**config.mk**
```make
export PLATFORM = ihp-sg13g2
export DESIGN_NAME = adder_sum_decoder_flat
export DESIGN_NICKNAME = d
export VERILOG_FILES = /design/src/rtl/adder_sum_decoder_if.sv /design/src/rtl/adder_sum_decoder.sv /design/src/flat_wrapper.sv
export SDC_FILE = /design/constraint.sdc
export NUM_CORES = 1
export LEC_CHECK = 0
export BUFFER_PORTS_ARGS = -buffer_cell sg13g2_buf_2
export CAP_MARGIN = 20
export CORE_MARGIN = 22
export CORE_UTILIZATION = 27
export CTS_CLUSTER_DIAMETER = 30
export DETAILED_ROUTE_END_ITERATION = 10
export MAX_ROUTING_LAYER = Metal4
export PLACE_DENSITY = 0.53
export REMOVE_ABC_BUFFERS = 1
export SLEW_MARGIN = 15
export SYNTH_ARGS = -nofsm -noshare
export SYNTH_HDL_FRONTEND = slang
export SYNTH_SLANG_ARGS = --single-unit
```
**constraint.sdc**
```tcl
create_clock -name clk -period 2 [get_ports clk]
set_input_delay 0 -clock clk [delete_from_list [all_inputs] [get_ports clk]]
set_output_delay 0 -clock clk [all_outputs]
set_load 0.005 [all_outputs]
```
**src/rtl/adder_sum_decoder_if.sv**
```systemverilog
// Handshake bundle for adder_sum_decoder: operand set in, recovered operand out.
interface adder_sum_decoder_if #(
    parameter int WIDTH = 4
);
    logic             in_valid;
    logic             in_ready;
    logic [WIDTH:0]   in_total;
    logic [WIDTH-1:0] in_a;
    logic             in_ci;
    logic             out_valid;
    logic             out_ready;
    logic [WIDTH-1:0] out_b;
    logic             out_err;

    // Producer/consumer side (testbench or upstream capture logic)
    modport master (
        output in_valid, in_total, in_a, in_ci, out_ready,
        input  in_ready, out_valid, out_b, out_err
    );

    // Decoder side
    modport slave (
        input  in_valid, in_total, in_a, in_ci, out_ready,
        output in_ready, out_valid, out_b, out_err
    );
endinterface

```
**src/rtl/adder_sum_decoder.sv**
```systemverilog
// Bit-serial inverse of the ripple adder: recovers b = {co,sum} - a - ci,
// one difference bit per clock (LSB first), and flags totals that no
// WIDTH-bit b could have produced.
module adder_sum_decoder #(
    parameter int WIDTH = 4
) (
    input logic                clk,
    input logic                rst,
    adder_sum_decoder_if.slave bus
);
    localparam int CW = $clog2(WIDTH + 2);

    typedef enum logic [1:0] {
        IDLE = 2'd0,
        CALC = 2'd1,
        DONE = 2'd2
    } state_t;

    state_t           state_r;
    state_t           state_s;

    logic [WIDTH:0]   t_r;        // total, shifted right one bit per CALC edge
    logic [WIDTH:0]   a_r;        // zero-extended known operand, shifted alongside
    logic [WIDTH-1:0] d_r;        // difference bits collected so far, filled from the top
    logic             bw_r;       // running borrow, seeded with the adder carry-in
    logic [CW-1:0]    cnt_r;      // index of the bit being produced

    logic             in_ready_r;
    logic             out_valid_r;
    logic [WIDTH-1:0] out_b_r;
    logic             out_err_r;

    logic             d_bit_s;
    logic             bw_s;
    logic [WIDTH:0]   d_full_s;
    logic             last_s;

    // Full-subtractor cell: returns {borrow_out, difference} for t - a - bw.
    function automatic logic [1:0] sub_bit(input logic t, input logic a, input logic bw);
        logic d;
        logic b;
        d = t ^ a ^ bw;
        b = (~t & a) | (~t & bw) | (a & bw);
        return {b, d};
    endfunction

    // Current subtractor bit and the difference word as it will look after this edge.
    always_comb begin
        {bw_s, d_bit_s} = sub_bit(t_r[0], a_r[0], bw_r);
        d_full_s        = {d_bit_s, d_r};
        last_s          = (cnt_r == CW'(WIDTH));
    end

    // Next-state logic for the IDLE -> CALC -> DONE sequence.
    always_comb begin
        state_s = state_r;
        case (state_r)
            IDLE: begin
                if (bus.in_valid) state_s = CALC;
                else              state_s = IDLE;
            end
            CALC: begin
                if (last_s) state_s = DONE;
                else        state_s = CALC;
            end
            DONE: begin
                if (bus.out_ready) state_s = IDLE;
                else               state_s = DONE;
            end
            default: state_s = IDLE;
        endcase
    end

    // State register; a reset mid-operation discards the work in flight.
    always_ff @(posedge clk or posedge rst) begin
        if (rst) state_r <= IDLE;
        else     state_r <= state_s;
    end

    // Handshake flags follow the state being entered so they are registered.
    always_ff @(posedge clk or posedge rst) begin
        if (rst) begin
            in_ready_r  <= 1'b1;
            out_valid_r <= 1'b0;
        end else begin
            in_ready_r  <= (state_s == IDLE);
            out_valid_r <= (state_s == DONE);
        end
    end

    // Operand capture, serial subtraction and result latching.
    always_ff @(posedge clk or posedge rst) begin
        if (rst) begin
            t_r       <= {(WIDTH+1){1'b0}};
            a_r       <= {(WIDTH+1){1'b0}};
            d_r       <= {WIDTH{1'b0}};
            bw_r      <= 1'b0;
            cnt_r     <= {CW{1'b0}};
            out_b_r   <= {WIDTH{1'b0}};
            out_err_r <= 1'b0;
        end else begin
            case (state_r)
                IDLE: begin
                    if (bus.in_valid) begin
                        t_r   <= bus.in_total;
                        a_r   <= {1'b0, bus.in_a};
                        bw_r  <= bus.in_ci;
                        d_r   <= {WIDTH{1'b0}};
                        cnt_r <= {CW{1'b0}};
                    end
                end
                CALC: begin
                    t_r   <= {1'b0, t_r[WIDTH:1]};
                    a_r   <= {1'b0, a_r[WIDTH:1]};
                    d_r   <= d_full_s[WIDTH:1];
                    bw_r  <= bw_s;
                    cnt_r <= cnt_r + CW'(1);
                    // Top bit set or a borrow left over means b does not fit in WIDTH bits.
                    if (last_s) begin
                        out_b_r   <= d_full_s[WIDTH-1:0];
                        out_err_r <= bw_s | d_full_s[WIDTH];
                    end
                end
                DONE: begin
                    out_b_r   <= out_b_r;
                    out_err_r <= out_err_r;
                end
                default: begin
                    cnt_r <= {CW{1'b0}};
                end
            endcase
        end
    end

    assign bus.in_ready  = in_ready_r;
    assign bus.out_valid = out_valid_r;
    assign bus.out_b     = out_b_r;
    assign bus.out_err   = out_err_r;

endmodule

```
**src/flat_wrapper.sv**
```systemverilog
// flat-port wrapper written by rule: the top's interface ports become plain ports
module adder_sum_decoder_flat 
#(
    parameter int WIDTH = 4
)
  (clk, rst, bus_in_valid, bus_in_total, bus_in_a, bus_in_ci, bus_out_ready, bus_in_ready, bus_out_valid, bus_out_b, bus_out_err);
  adder_sum_decoder_if #(.WIDTH(WIDTH)) bus_i ();
  input logic clk;
  input logic rst;
  input wire logic [$bits(bus_i.in_valid)-1:0] bus_in_valid;
  input wire logic [$bits(bus_i.in_total)-1:0] bus_in_total;
  input wire logic [$bits(bus_i.in_a)-1:0] bus_in_a;
  input wire logic [$bits(bus_i.in_ci)-1:0] bus_in_ci;
  input wire logic [$bits(bus_i.out_ready)-1:0] bus_out_ready;
  output wire logic [$bits(bus_i.in_ready)-1:0] bus_in_ready;
  output wire logic [$bits(bus_i.out_valid)-1:0] bus_out_valid;
  output wire logic [$bits(bus_i.out_b)-1:0] bus_out_b;
  output wire logic [$bits(bus_i.out_err)-1:0] bus_out_err;
  assign bus_i.in_valid = bus_in_valid;
  assign bus_i.in_total = bus_in_total;
  assign bus_i.in_a = bus_in_a;
  assign bus_i.in_ci = bus_in_ci;
  assign bus_i.out_ready = bus_out_ready;
  assign bus_in_ready = bus_i.in_ready;
  assign bus_out_valid = bus_i.out_valid;
  assign bus_out_b = bus_i.out_b;
  assign bus_out_err = bus_i.out_err;
  adder_sum_decoder #(.WIDTH(WIDTH)) u_core (.clk(clk), .rst(rst), .bus(bus_i));
endmodule
```
Word-level counts from Yosys, hierarchy flattened
Cells that the tools add are included.
W data, S select, Z words.
- $add $sub $neg: 1
- $mul: 0
- div/mod/pow operators: 0
- order comparisons: 0
- equal/unequal tests: 5
- shift-type cells: 0
- mux-type cells: 14
- bitwise operators: 10
- reductions and logical operators: 6
- operators by type and width (cell ; count):
    $pmux W5 S2 ; 2
    $mux W5 ; 2
    $pmux W3 S3 ; 1
    $pmux W4 S2 ; 1
    $pmux W2 S3 ; 1
    $reduce_and A2 Y1 ; 3
    $eq A2 B2 Y1 const B ; 2
    $logic_not A2 Y1 ; 2
    $mux W2 ; 2
    $mux W4 ; 1
    $add A3 B1 Y3 const B ; 1
    $and A1 B1 Y1 ; 3
    $eq A3 B3 Y1 const B ; 1
    $mux W3 ; 1
    $or A1 B1 Y1 ; 3
    $eq A2 B1 Y1 const B ; 1
    $mux W1 ; 2
    $ne A2 B2 Y1 const B ; 1
    $not A1 Y1 ; 2
    $pmux W1 S2 ; 1
    $reduce_bool A2 Y1 ; 1
    $xor A1 B1 Y1 ; 2
- flip-flop bits (word level): 27
- bits in latches: 0
- bits in writable memories: 0
- bits in read-only memories: 0
- output and inout port bits: 7
- logic and storage cells: 46
- memories: 0

Longest topological paths before layout
Gate-level depths: netlist of run 1.
- depth in word-level cells: 5
- gate-level depth with buffers: 5
- gate-level depth less buffers: 3

Worst setup path before layout of run 1
No wires, ideal clock.
- kind: reg2reg
- start: register u_core.state_r[0]
- end: register u_core.out_b_r[3], in the netlist u_core.bus.out_b[3]
- setup time: 0.122 ns
- arrival: 0.782 ns
- data required time: 1.878 ns
- setup slack: 1.096 ns
- cell stages (with the launch flop): 5
- path buffers: 1
- clock period less this slack: 0.904 ns
- cells stage by stage: dfrbpq_1 > buf_8 > nand2b_2 > nor4_2 > mux2_1
- cells in the longest elaborated chain, start to end: 2
- ends and longest elaborated chain (item ; line ; text):
    start, declared ; adder_sum_decoder.sv:19 ; state_t state_r;
    start signal, assigned ; adder_sum_decoder.sv:77 ; else state_r <= state_s;
    $eq A2 B1 Y1 ; adder_sum_decoder.sv:102 ; case (state_r)
    $reduce_and A2 Y1 (no source line) ; -- ;
    end signal, assigned ; adder_sum_decoder.sv:99 ; out_b_r <= {WIDTH{1'b0}};
    end signal, assigned ; adder_sum_decoder.sv:120 ; out_b_r <= d_full_s[WIDTH-1:0];
    end signal, assigned ; adder_sum_decoder.sv:125 ; out_b_r <= out_b_r;
    end, declared ; adder_sum_decoder.sv:30 ; logic [WIDTH-1:0] out_b_r;
No other way between the ends.
A chain may end at the register's enable or synchronous reset.

Final worst setup path of run 1
- start: register u_core.state_r[0]
- end: register u_core.d_r[2]
- cells in the longest elaborated chain, start to end: 3
- ends and longest elaborated chain (item ; line ; text):
    $eq A2 B1 Y1 / $logic_not A2 Y1 (equally long branches) ; adder_sum_decoder.sv:102 ;
    $reduce_bool A2 Y1 (no source line) / $ne A2 B2 Y1 (equally long branches) ; -- ;
    $reduce_and A2 Y1 (no source line) ; -- ;
    end signal, assigned ; adder_sum_decoder.sv:96 ; d_r <= {WIDTH{1'b0}};
    end signal, assigned ; adder_sum_decoder.sv:108 ; d_r <= {WIDTH{1'b0}};
    end signal, assigned ; adder_sum_decoder.sv:115 ; d_r <= d_full_s[WIDTH:1];
    end, declared ; adder_sum_decoder.sv:24 ; logic [WIDTH-1:0] d_r;
Several ways; a longest one is shown, not always the timed one.

==> metrics.txt, run 1 <==
mean post-synth cell area 18.91 um2; Metal3 routed WL 1.729 mm; drt drc 0; largest net degree at the start of global routing 9; Hold Slack 20.16 ps; Post-CTS Resized 0; Initial Utilization 27.58%; post-synthesis mux area share 5.142%; crit-path max cell delay 290 ps; # nets final 158; largest family of logic cells by synthesized area compound AO/OA/AOI/OAI gates; clock skew 6.625 ps; Routed WL 3.809 mm; ys flop type dfrbpq_1; CP Cell Sequence buf_1 -> nor2b_1 -> and2_1 -> a21o_1; initial antenna violation count 0; simple-gate share of the synthesized area 11.74%; core area 7679 um2; Max-Slew Margin vs Limit 83.51%; GRT overflow 0; detailed-router iteration count before antenna repair 4; setup violators final 0; area occupied by multi-input gates 807.4 um2; Rows 23; # Max-Cap Violations 0; Final Wtd Congestion 0.6238; CTS sink count 25; Final Hold Vio Count 0; number of DRC markers in iteration 0 39; CTS Buffer Depth 2; crit path kind register to register; standby leakage power 337.8 nW; CP Data Arrival Time 1160 ps; Power Total 1.713 mW; Metal4 wire length 94 um; max-fanout violation count 0; Metal2 WL 1.985 mm; routed length per placed instance 26.27 um; worst slack, placed 935.1 ps; dpl cell area 2312 um2; CP Launch Type register; most frequent cells in the layout dfrbpq_1 (25), o21ai_1 (20), buf_2 (20); commonest non-fill, non-tap cell in the layout dfrbpq_1; Post-Syn Area 2117 um2; diode count 0; CP top delay family simple AND/OR/NAND/NOR gates; TritonCTS Buffers 5; fillers 521; Final Cycle Share 53.93%; Worst Path Required 2080 ps; total number of yosys warnings 1; post-synthesis sequential area ratio 57.85%; IR drop worst, VDD 1835 uV; Die Y 132.6 um; I/O pins 21; post-synthesis cell type count 22; crit path capture type register; CP bufs+invs 1; via count 921; Design Area, Final 2417 um2; final worst slack 921.4 ps; Slew Limit Fails 0; GRT Total Usage 4.341%; RSZ-0062 raised after global routing false; Area Growth Syn to Fin 14.14%; Crit Path Max Fanout 8; synthesis-stage register bit count 25; Tapcells 0; Final ANT Viol Nets 0; die area 17570 um2; FF/Latch Area 1225 um2; Port Buffers 20; XOR/XNOR Fraction of Synth Area 2.743%; H-tree depth 2; Sum Neg Setup Slack 0 ps; first-pass GRT wire length 6.069 mm; fraction of final layout cells sized beyond drive strength 1 18.62%; status complete, no violations; Die W 132.6 um; FMAX 927.1 MHz; Cells after Synth 112; Clock Root Buffer buf_4; clock slew at reported path FFs 50 ps; via density per instance 6.352; critical path's slowest cell nor2b_1; HPWL Detailed 3.001 mm; Clock Latency Late Sink 190 ps; complex-gate fraction of the synthesized area 18.49%; power per standard cell area 708.6 nW/um2; CTS tree done; vias in the first global route 994; slew of the pin with the lowest slew margin 413.4 ps; min-delay worst type input port to register; Final min period 1079 ps
-- worst register-to-register path, stage by stage, from the launching register on --
cell	delay, ps
dfrbpq_1	260
buf_1	200
nor2b_1	290
and2_1	150
a21o_1	70
-- logic make-up (layout without fill, tap and decap cells) --
kind of cell,after synthesis,after routing
AO/OA/AOI/OAI,39,39
AND/OR/NAND/NOR,27,27
buffers and inverters,11,44
flip-flops,25,25
XOR/XNOR,4,4
multiplexers,6,6
-- timing repair --
action                    4_1_cts  5_1_grt
hold buffers                    1        0
setup buffers                   0        0
hold endpoints to repair        1        0
-- routing by layer --
metal	share of wire, %	track usage (%)
Metal2	52	7.189
Metal3	45	5.282
Metal4	2.5	0.2414
Metal5	0	-
-- stage by stage --
step	utilization [%]	cells
5_1_grt	31.47	145
3_5_place_dp	30.10	136
4_1_cts	31.47	145
2_1_floorplan	-	107
6_report	31.47	145
3_3_place_gp	30.10	136
-- layout make-up --
cell class | instances | share of cell area (%)
multi-input combinational | 76 | 33.41
clock buffer | 5 | 3.003
sequential | 25 | 50.68
timing repair buffer | 30 | 10.89
clock inverter | 3 | 0.6757
inverter | 6 | 1.351
-- path summary, 6_finish.rpt --
kind	startpoint	to	slack, ps	depth (start not counted)
max	u_core.state_r[0]	u_core.d_r[2]	920	4
min	bus_in_ci	u_core.bw_r	20	3
max reg2reg	u_core.state_r[0]	u_core.d_r[2]	920	4
min reg2reg	u_core.cnt_r[2]	u_core.cnt_r[2]	300	2
max in group asynchronous	rst	u_core.t_r[0]	1370	4
min in group asynchronous	rst	u_core.d_r[3]	90	2
-- sequential cells by signal, summed over array words and instances, names as in the netlist --
signal,count
u_core.bus.out_valid,1
u_core.state_r,1
u_core.bus.out_b,4
u_core.t_r,5
u_core.bw_r,1
u_core.d_r,4
u_core.a_r,4
u_core.bus.out_err,1
u_core.bus.in_ready,1
u_core.cnt_r,3
-- synth_stat cells, types with 2 or more instances --
| cell type | instances | area [um2] |
|---|---|---|
| nand2b_1 | 2 | 18.14 |
| nor2_1 | 4 | 29.03 |
| dfrbpq_1 | 25 | 1225 |
| inv_1 | 6 | 32.66 |
| nand2_1 | 4 | 29.03 |
| and2_1 | 3 | 27.22 |
| a21o_1 | 4 | 50.80 |
| a22oi_1 | 10 | 108.5 |
| nor2b_1 | 7 | 63.50 |
| a21oi_1 | 4 | 36.29 |
| o21ai_1 | 20 | 181.4 |
| mux2_1 | 6 | 108.9 |
| buf_1 | 4 | 29.03 |
| xnor2_1 | 3 | 43.55 |
| nand3_1 | 3 | 27.22 |
-- report_power, final --
part,switching (mW),internal (mW)
clock network,0.109,0.0970
registers,0.0977,0.965
logic,0.218,0.225
total,0.425,1.29
No activity file was read; power rests on OpenSTA's default activity.
==> inputs of run 2 (changes only) <==
clock period = 1.1 ns   (was 2 ns; I/O delays follow)
==> run 2 against run 1 <==
  * Die area stayed put
  * Setup slack worse by 810 ps
  * Routed wire length is 2.2% lower
  * Combinational power is 85% higher
  * Cell count is 2.1% higher
  * Cell area is 0.98% higher
  * Sequential share of layout area is 0.49 points lower
  * Sequential power is 83% higher
  * Hold slack better by 0.57 ps
==> metrics.txt, run 2 (same netlist as run 1, synthesis figures left out) <==
Clock Latency Late Sink 190 ps; crit-path max cell delay 220 ps; max-fanout violation count 0; initial antenna violation count 0; Final Wtd Congestion 0.6244; Worst Path Required 1170 ps; die area 17570 um2; Routed WL 3.726 mm; critical path's slowest cell dfrbpq_1; CP Launch Type register; Area Growth Syn to Fin 15.25%; diode count 0; crit path kind register to register; GRT overflow 0; # Max-Cap Violations 0; CP bufs+invs 1; CTS sink count 25; CP Data Arrival Time 1060 ps; via count 911; # nets final 161; Post-CTS Resized 0; slew of the pin with the lowest slew margin 230.3 ps; Final min period 987.7 ps; worst slack, placed 118.7 ps; Sum Neg Setup Slack 0 ps; CP top delay family simple AND/OR/NAND/NOR gates; drt drc 0; Final ANT Viol Nets 0; detailed-router iteration count before antenna repair 4; IR drop worst, VDD 4622 uV; clock skew 4.135 ps; Hold Slack 20.73 ps; RSZ-0062 raised after global routing false; final worst slack 112.3 ps; R2R cell count 4; via density per instance 6.155; standby leakage power 339.8 nW; largest net degree at the start of global routing 9; GRT Total Usage 4.285%; CP Cell Sequence nand2b_2 -> nor4_2 -> buf_1 -> mux2_1; Max-Slew Margin vs Limit 90.82%; Clock Root Buffer buf_4; Die Y 132.6 um; CTS Buffer Depth 2; clock slew at reported path FFs 50 ps; Rows 23; Tapcells 0; I/O pins 21; core area 7679 um2; commonest non-fill, non-tap cell in the layout dfrbpq_1; Die W 132.6 um; most frequent cells in the layout dfrbpq_1 (25), buf_2 (21), o21ai_1 (20); status complete, no violations; Stages on worst setup path 4; hold path cells 3; Largest Register u_core.t_r; H-tree depth 2; vias in the first global route 958; Crit Path Max Fanout 6; Final Hold Vio Count 0; fraction of final layout cells sized beyond drive strength 1 18.92%; crit path capture type register; Slew Limit Fails 0; power per standard cell area 1278 nW/um2; setup violators final 0; Largest register FFs 5; Final Cycle Share 89.79%; routed length per placed instance 25.18 um; min-delay worst type input port to register; Port Buffers 20; Power Total 3.120 mW; CTS tree done; Initial Utilization 27.58%; number of DRC markers in iteration 0 71; TritonCTS Buffers 5; first-pass GRT wire length 5.997 mm; FMAX 1013 MHz; HPWL Detailed 3.031 mm
-- run 2: final cells by class --
cell class / count / area, um2
multi-input cells: 76 / 807.4
clock inverters: 3 / 16.33
fillers: 502 / 5238
clock buffers: 5 / 72.58
inverters: 6 / 32.66
flip-flops and latches: 25 / 1225
repair buffers: 33 / 286.7
-- run 2: stage by stage --
step / cell area (um2) / util, % / cells
floorplan: 2065 / - / 107
global placement: 2335 / 30.41 / 139
detailed placement: 2335 / 30.41 / 139
CTS: 2440 / 31.78 / 148
global route: 2440 / 31.78 / 148
finish: 2440 / 31.78 / 148
-- run 2: path summary, 6_finish.rpt --
path                                      startpoint                  end  slack (ps)
worst max-delay path            u_core.bus.out_valid  u_core.bus.out_b[3]         110
worst min-delay path                 bus_in_total[1]        u_core.t_r[1]          20
worst max register to register  u_core.bus.out_valid  u_core.bus.out_b[3]         110
worst min register to register       u_core.cnt_r[2]      u_core.cnt_r[2]         290
max in group asynchronous                        rst        u_core.t_r[1]         680
min in group asynchronous                        rst        u_core.d_r[2]         130
-- run 2: repair_timing --
item                      in CTS  in global routing
hold endpoints to repair       1                  0
hold buffers                   1                  0
setup buffers                  0                  0
-- run 2: layer usage --
| metal | vias up | wire (um) | global-route usage, % |
|---|---|---|---|
| Metal1 | 490 | - | - |
| Metal2 | 419 | 2041 | 7.511 |
| Metal3 | 2 | 1675 | 5.081 |
| Metal4 | 0 | 9 | 0 |
| Metal5 | - | 0 | - |
-- run 2: report_power, final --
group          internal (mW)  switching [mW]
combinational          0.418           0.400
clock                  0.176           0.189
sequential              1.76           0.179
total                   2.35           0.769
-- run 2: worst min-delay path: cells and delay by family --
family / cells / cell delay (ps)
buffers and inverters: 1 / 60
AO/OA/AOI/OAI: 2 / 120
==> inputs of run 3 (changes only) <==
BUFFER_PORTS_ARGS = -buffer_cell sg13g2_buf_1   (was -buffer_cell sg13g2_buf_2)
==> run 3 against run 2 <==
  * Maximum frequency down 0.95%
  * Cell area down 1.3%
  * Total power down 0.87%
  * Largest cell class unchanged
  * Non-clock buffer count grew 1
  * Cell count increased by 0.68%
  * Clock power increased by 1%
  * Combinational power fell by 3.9%
  * Clock skew up 1.6 ps
  * Sequential share of layout area increased by 0.64 points
  * Routed wire length decreased by 0.30%
  * Global-route usage is 0.089 points lower
  * Setup slack worse by 9.5 ps
==> metrics.txt, run 3 (same netlist as run 1, synthesis figures left out) <==
GRT overflow 0; Reg power frac 62.6%; Largest register FFs 5; hold path cells 3; RSZ-0062 raised after global routing false; detailed-router iteration count before antenna repair 4; clock skew 5.781 ps; Area Growth Syn to Fin 13.80%; Non-Filler Instances 149; min-delay worst type input port to register; crit path capture type register; Post-CTS Setup Repair Bufs 0; setup violators final 0; CTS sink count 25; drt drc 0; final worst slack 102.9 ps; largest net degree at the start of global routing 9; Port Buffers 20; Slew Limit Fails 0; Worst Path Required 1180 ps; worst reg-to-reg setup slack 100 ps; CTS tree done; Hold Slack 13.61 ps; Crit Path Max Fanout 6; Clock Latency Late Sink 190 ps; hold_buf cts 1; Util after Layout 31.38%; # Max-Cap Violations 0; fraction of final layout cells sized beyond drive strength 1 4.698%; Sw Share 24.84%; Initial Utilization 27.58%; Die Y 132.6 um; reg2reg end u_core.bus.out_b[2]; Sum Neg Setup Slack 0 ps; HPWL Detailed 2.963 mm; initial antenna violation count 0; slew of the pin with the lowest slew margin 244.5 ps; max-fanout violation count 0; I/O pins 21; CTS Buffer Depth 2; most frequent cells in the layout buf_1 (33), dfrbpq_1 (25), o21ai_1 (20); Hold Startpoint bus_in_total[0]; R2R cell count 4; Rows 23; Final Wtd Congestion 0.6182; first-pass GRT wire length 5.947 mm; placed instance count 140; r2r startpoint u_core.bus.out_valid; H-tree depth 2; core area 7679 um2; Pint 2.324 mW; vias in the first global route 988; commonest non-fill, non-tap cell in the layout buf_1; GRT Total Usage 4.196%; Final min period 997.1 ps; power per standard cell area 1284 nW/um2; die area 17570 um2; Die W 132.6 um; Largest Register u_core.t_r; NetSw 0.7683 mW; Comb pwr share 25.4%; routed length per placed instance 24.93 um; Clock power frac 12.0%; CP Launch Type register; Final Cycle Share 90.65%; Clock Root Buffer buf_4; IR drop worst, VDD 10240 uV; # nets final 162; Routed WL 3.715 mm; worst slack, placed 110.2 ps; via density per instance 6.154; FMAX 1003 MHz; fillers 522; via count 917; status complete, no violations; Post-CTS Resized 0; Final ANT Viol Nets 0; standby leakage power 335.9 nW; clock slew at reported path FFs 50 ps; TritonCTS Buffers 5; Max-Slew Margin vs Limit 90.25%; diode count 0; CP Data Arrival Time 1070 ps; Tapcells 0; crit path kind register to register; Final Hold Vio Count 0; Hold Path End u_core.t_r[0]; number of DRC markers in iteration 0 42
run 3: cell count changes in the layout (fill, tap and decap cells not counted):
cell   change
buf_1     +22
buf_2     -21
run 3: power groups by stage:
stage	Sequential [mW]	Clock (mW)	Combinational (mW)
final	1.94	0.370	0.787
after global routing	1.97	0.420	0.896
after CTS	1.94	0.384	0.804
after detailed placement	1.96	0	0.790
after global placement	1.95	0	0.784
after floorplan	1.95	0	0.511
run 3: how the worst max path moves through the flow:
stage	startpoint	endpoint	depth (start not counted)
after floorplan	u_core.bus.out_valid	u_core.bus.out_b[3]	3
after global placement	u_core.bus.out_valid	u_core.bus.out_err	4
after detailed placement	u_core.bus.out_valid	u_core.bus.out_b[3]	4
after CTS	u_core.bus.out_valid	u_core.bus.out_b[2]	4
after global routing	u_core.bus.out_valid	u_core.bus.out_b[2]	4
final	u_core.bus.out_valid	u_core.bus.out_b[2]	4
run 3: metrics by stage:
step	cell area (um2)	power (mW)
after floorplan	2065	2.461
after global placement	2304	2.729
after detailed placement	2304	2.751
after CTS	2410	3.129
after global routing	2410	3.282
final	2410	3.093
run 3: per-layer routing:
metal	GRT usage [%]	wire length, um	vias to the layer above
Metal1	-	-	486
Metal2	7.135	1966	424
Metal3	5.141	1699	7
Metal4	0	49	0
Metal5	-	0	-
run 3: layout make-up:
cell class                      instances  area (um2)  area share [%]
Clock inverter                          3       16.33          0.6777
Inverter                                6       32.66           1.355
Timing Repair Buffer                   34       255.8           10.62
Multi-Input combinational cell         76       807.4           33.51
Sequential cell                        25        1225           50.83
Clock buffer                            5       72.58           3.012
run 3: worst max-delay path: stages, from the launching register on:
cell      delay [ps]
dfrbpq_1         220
nand2b_2         170
nor4_2           100
buf_1            190
mux2_1           200
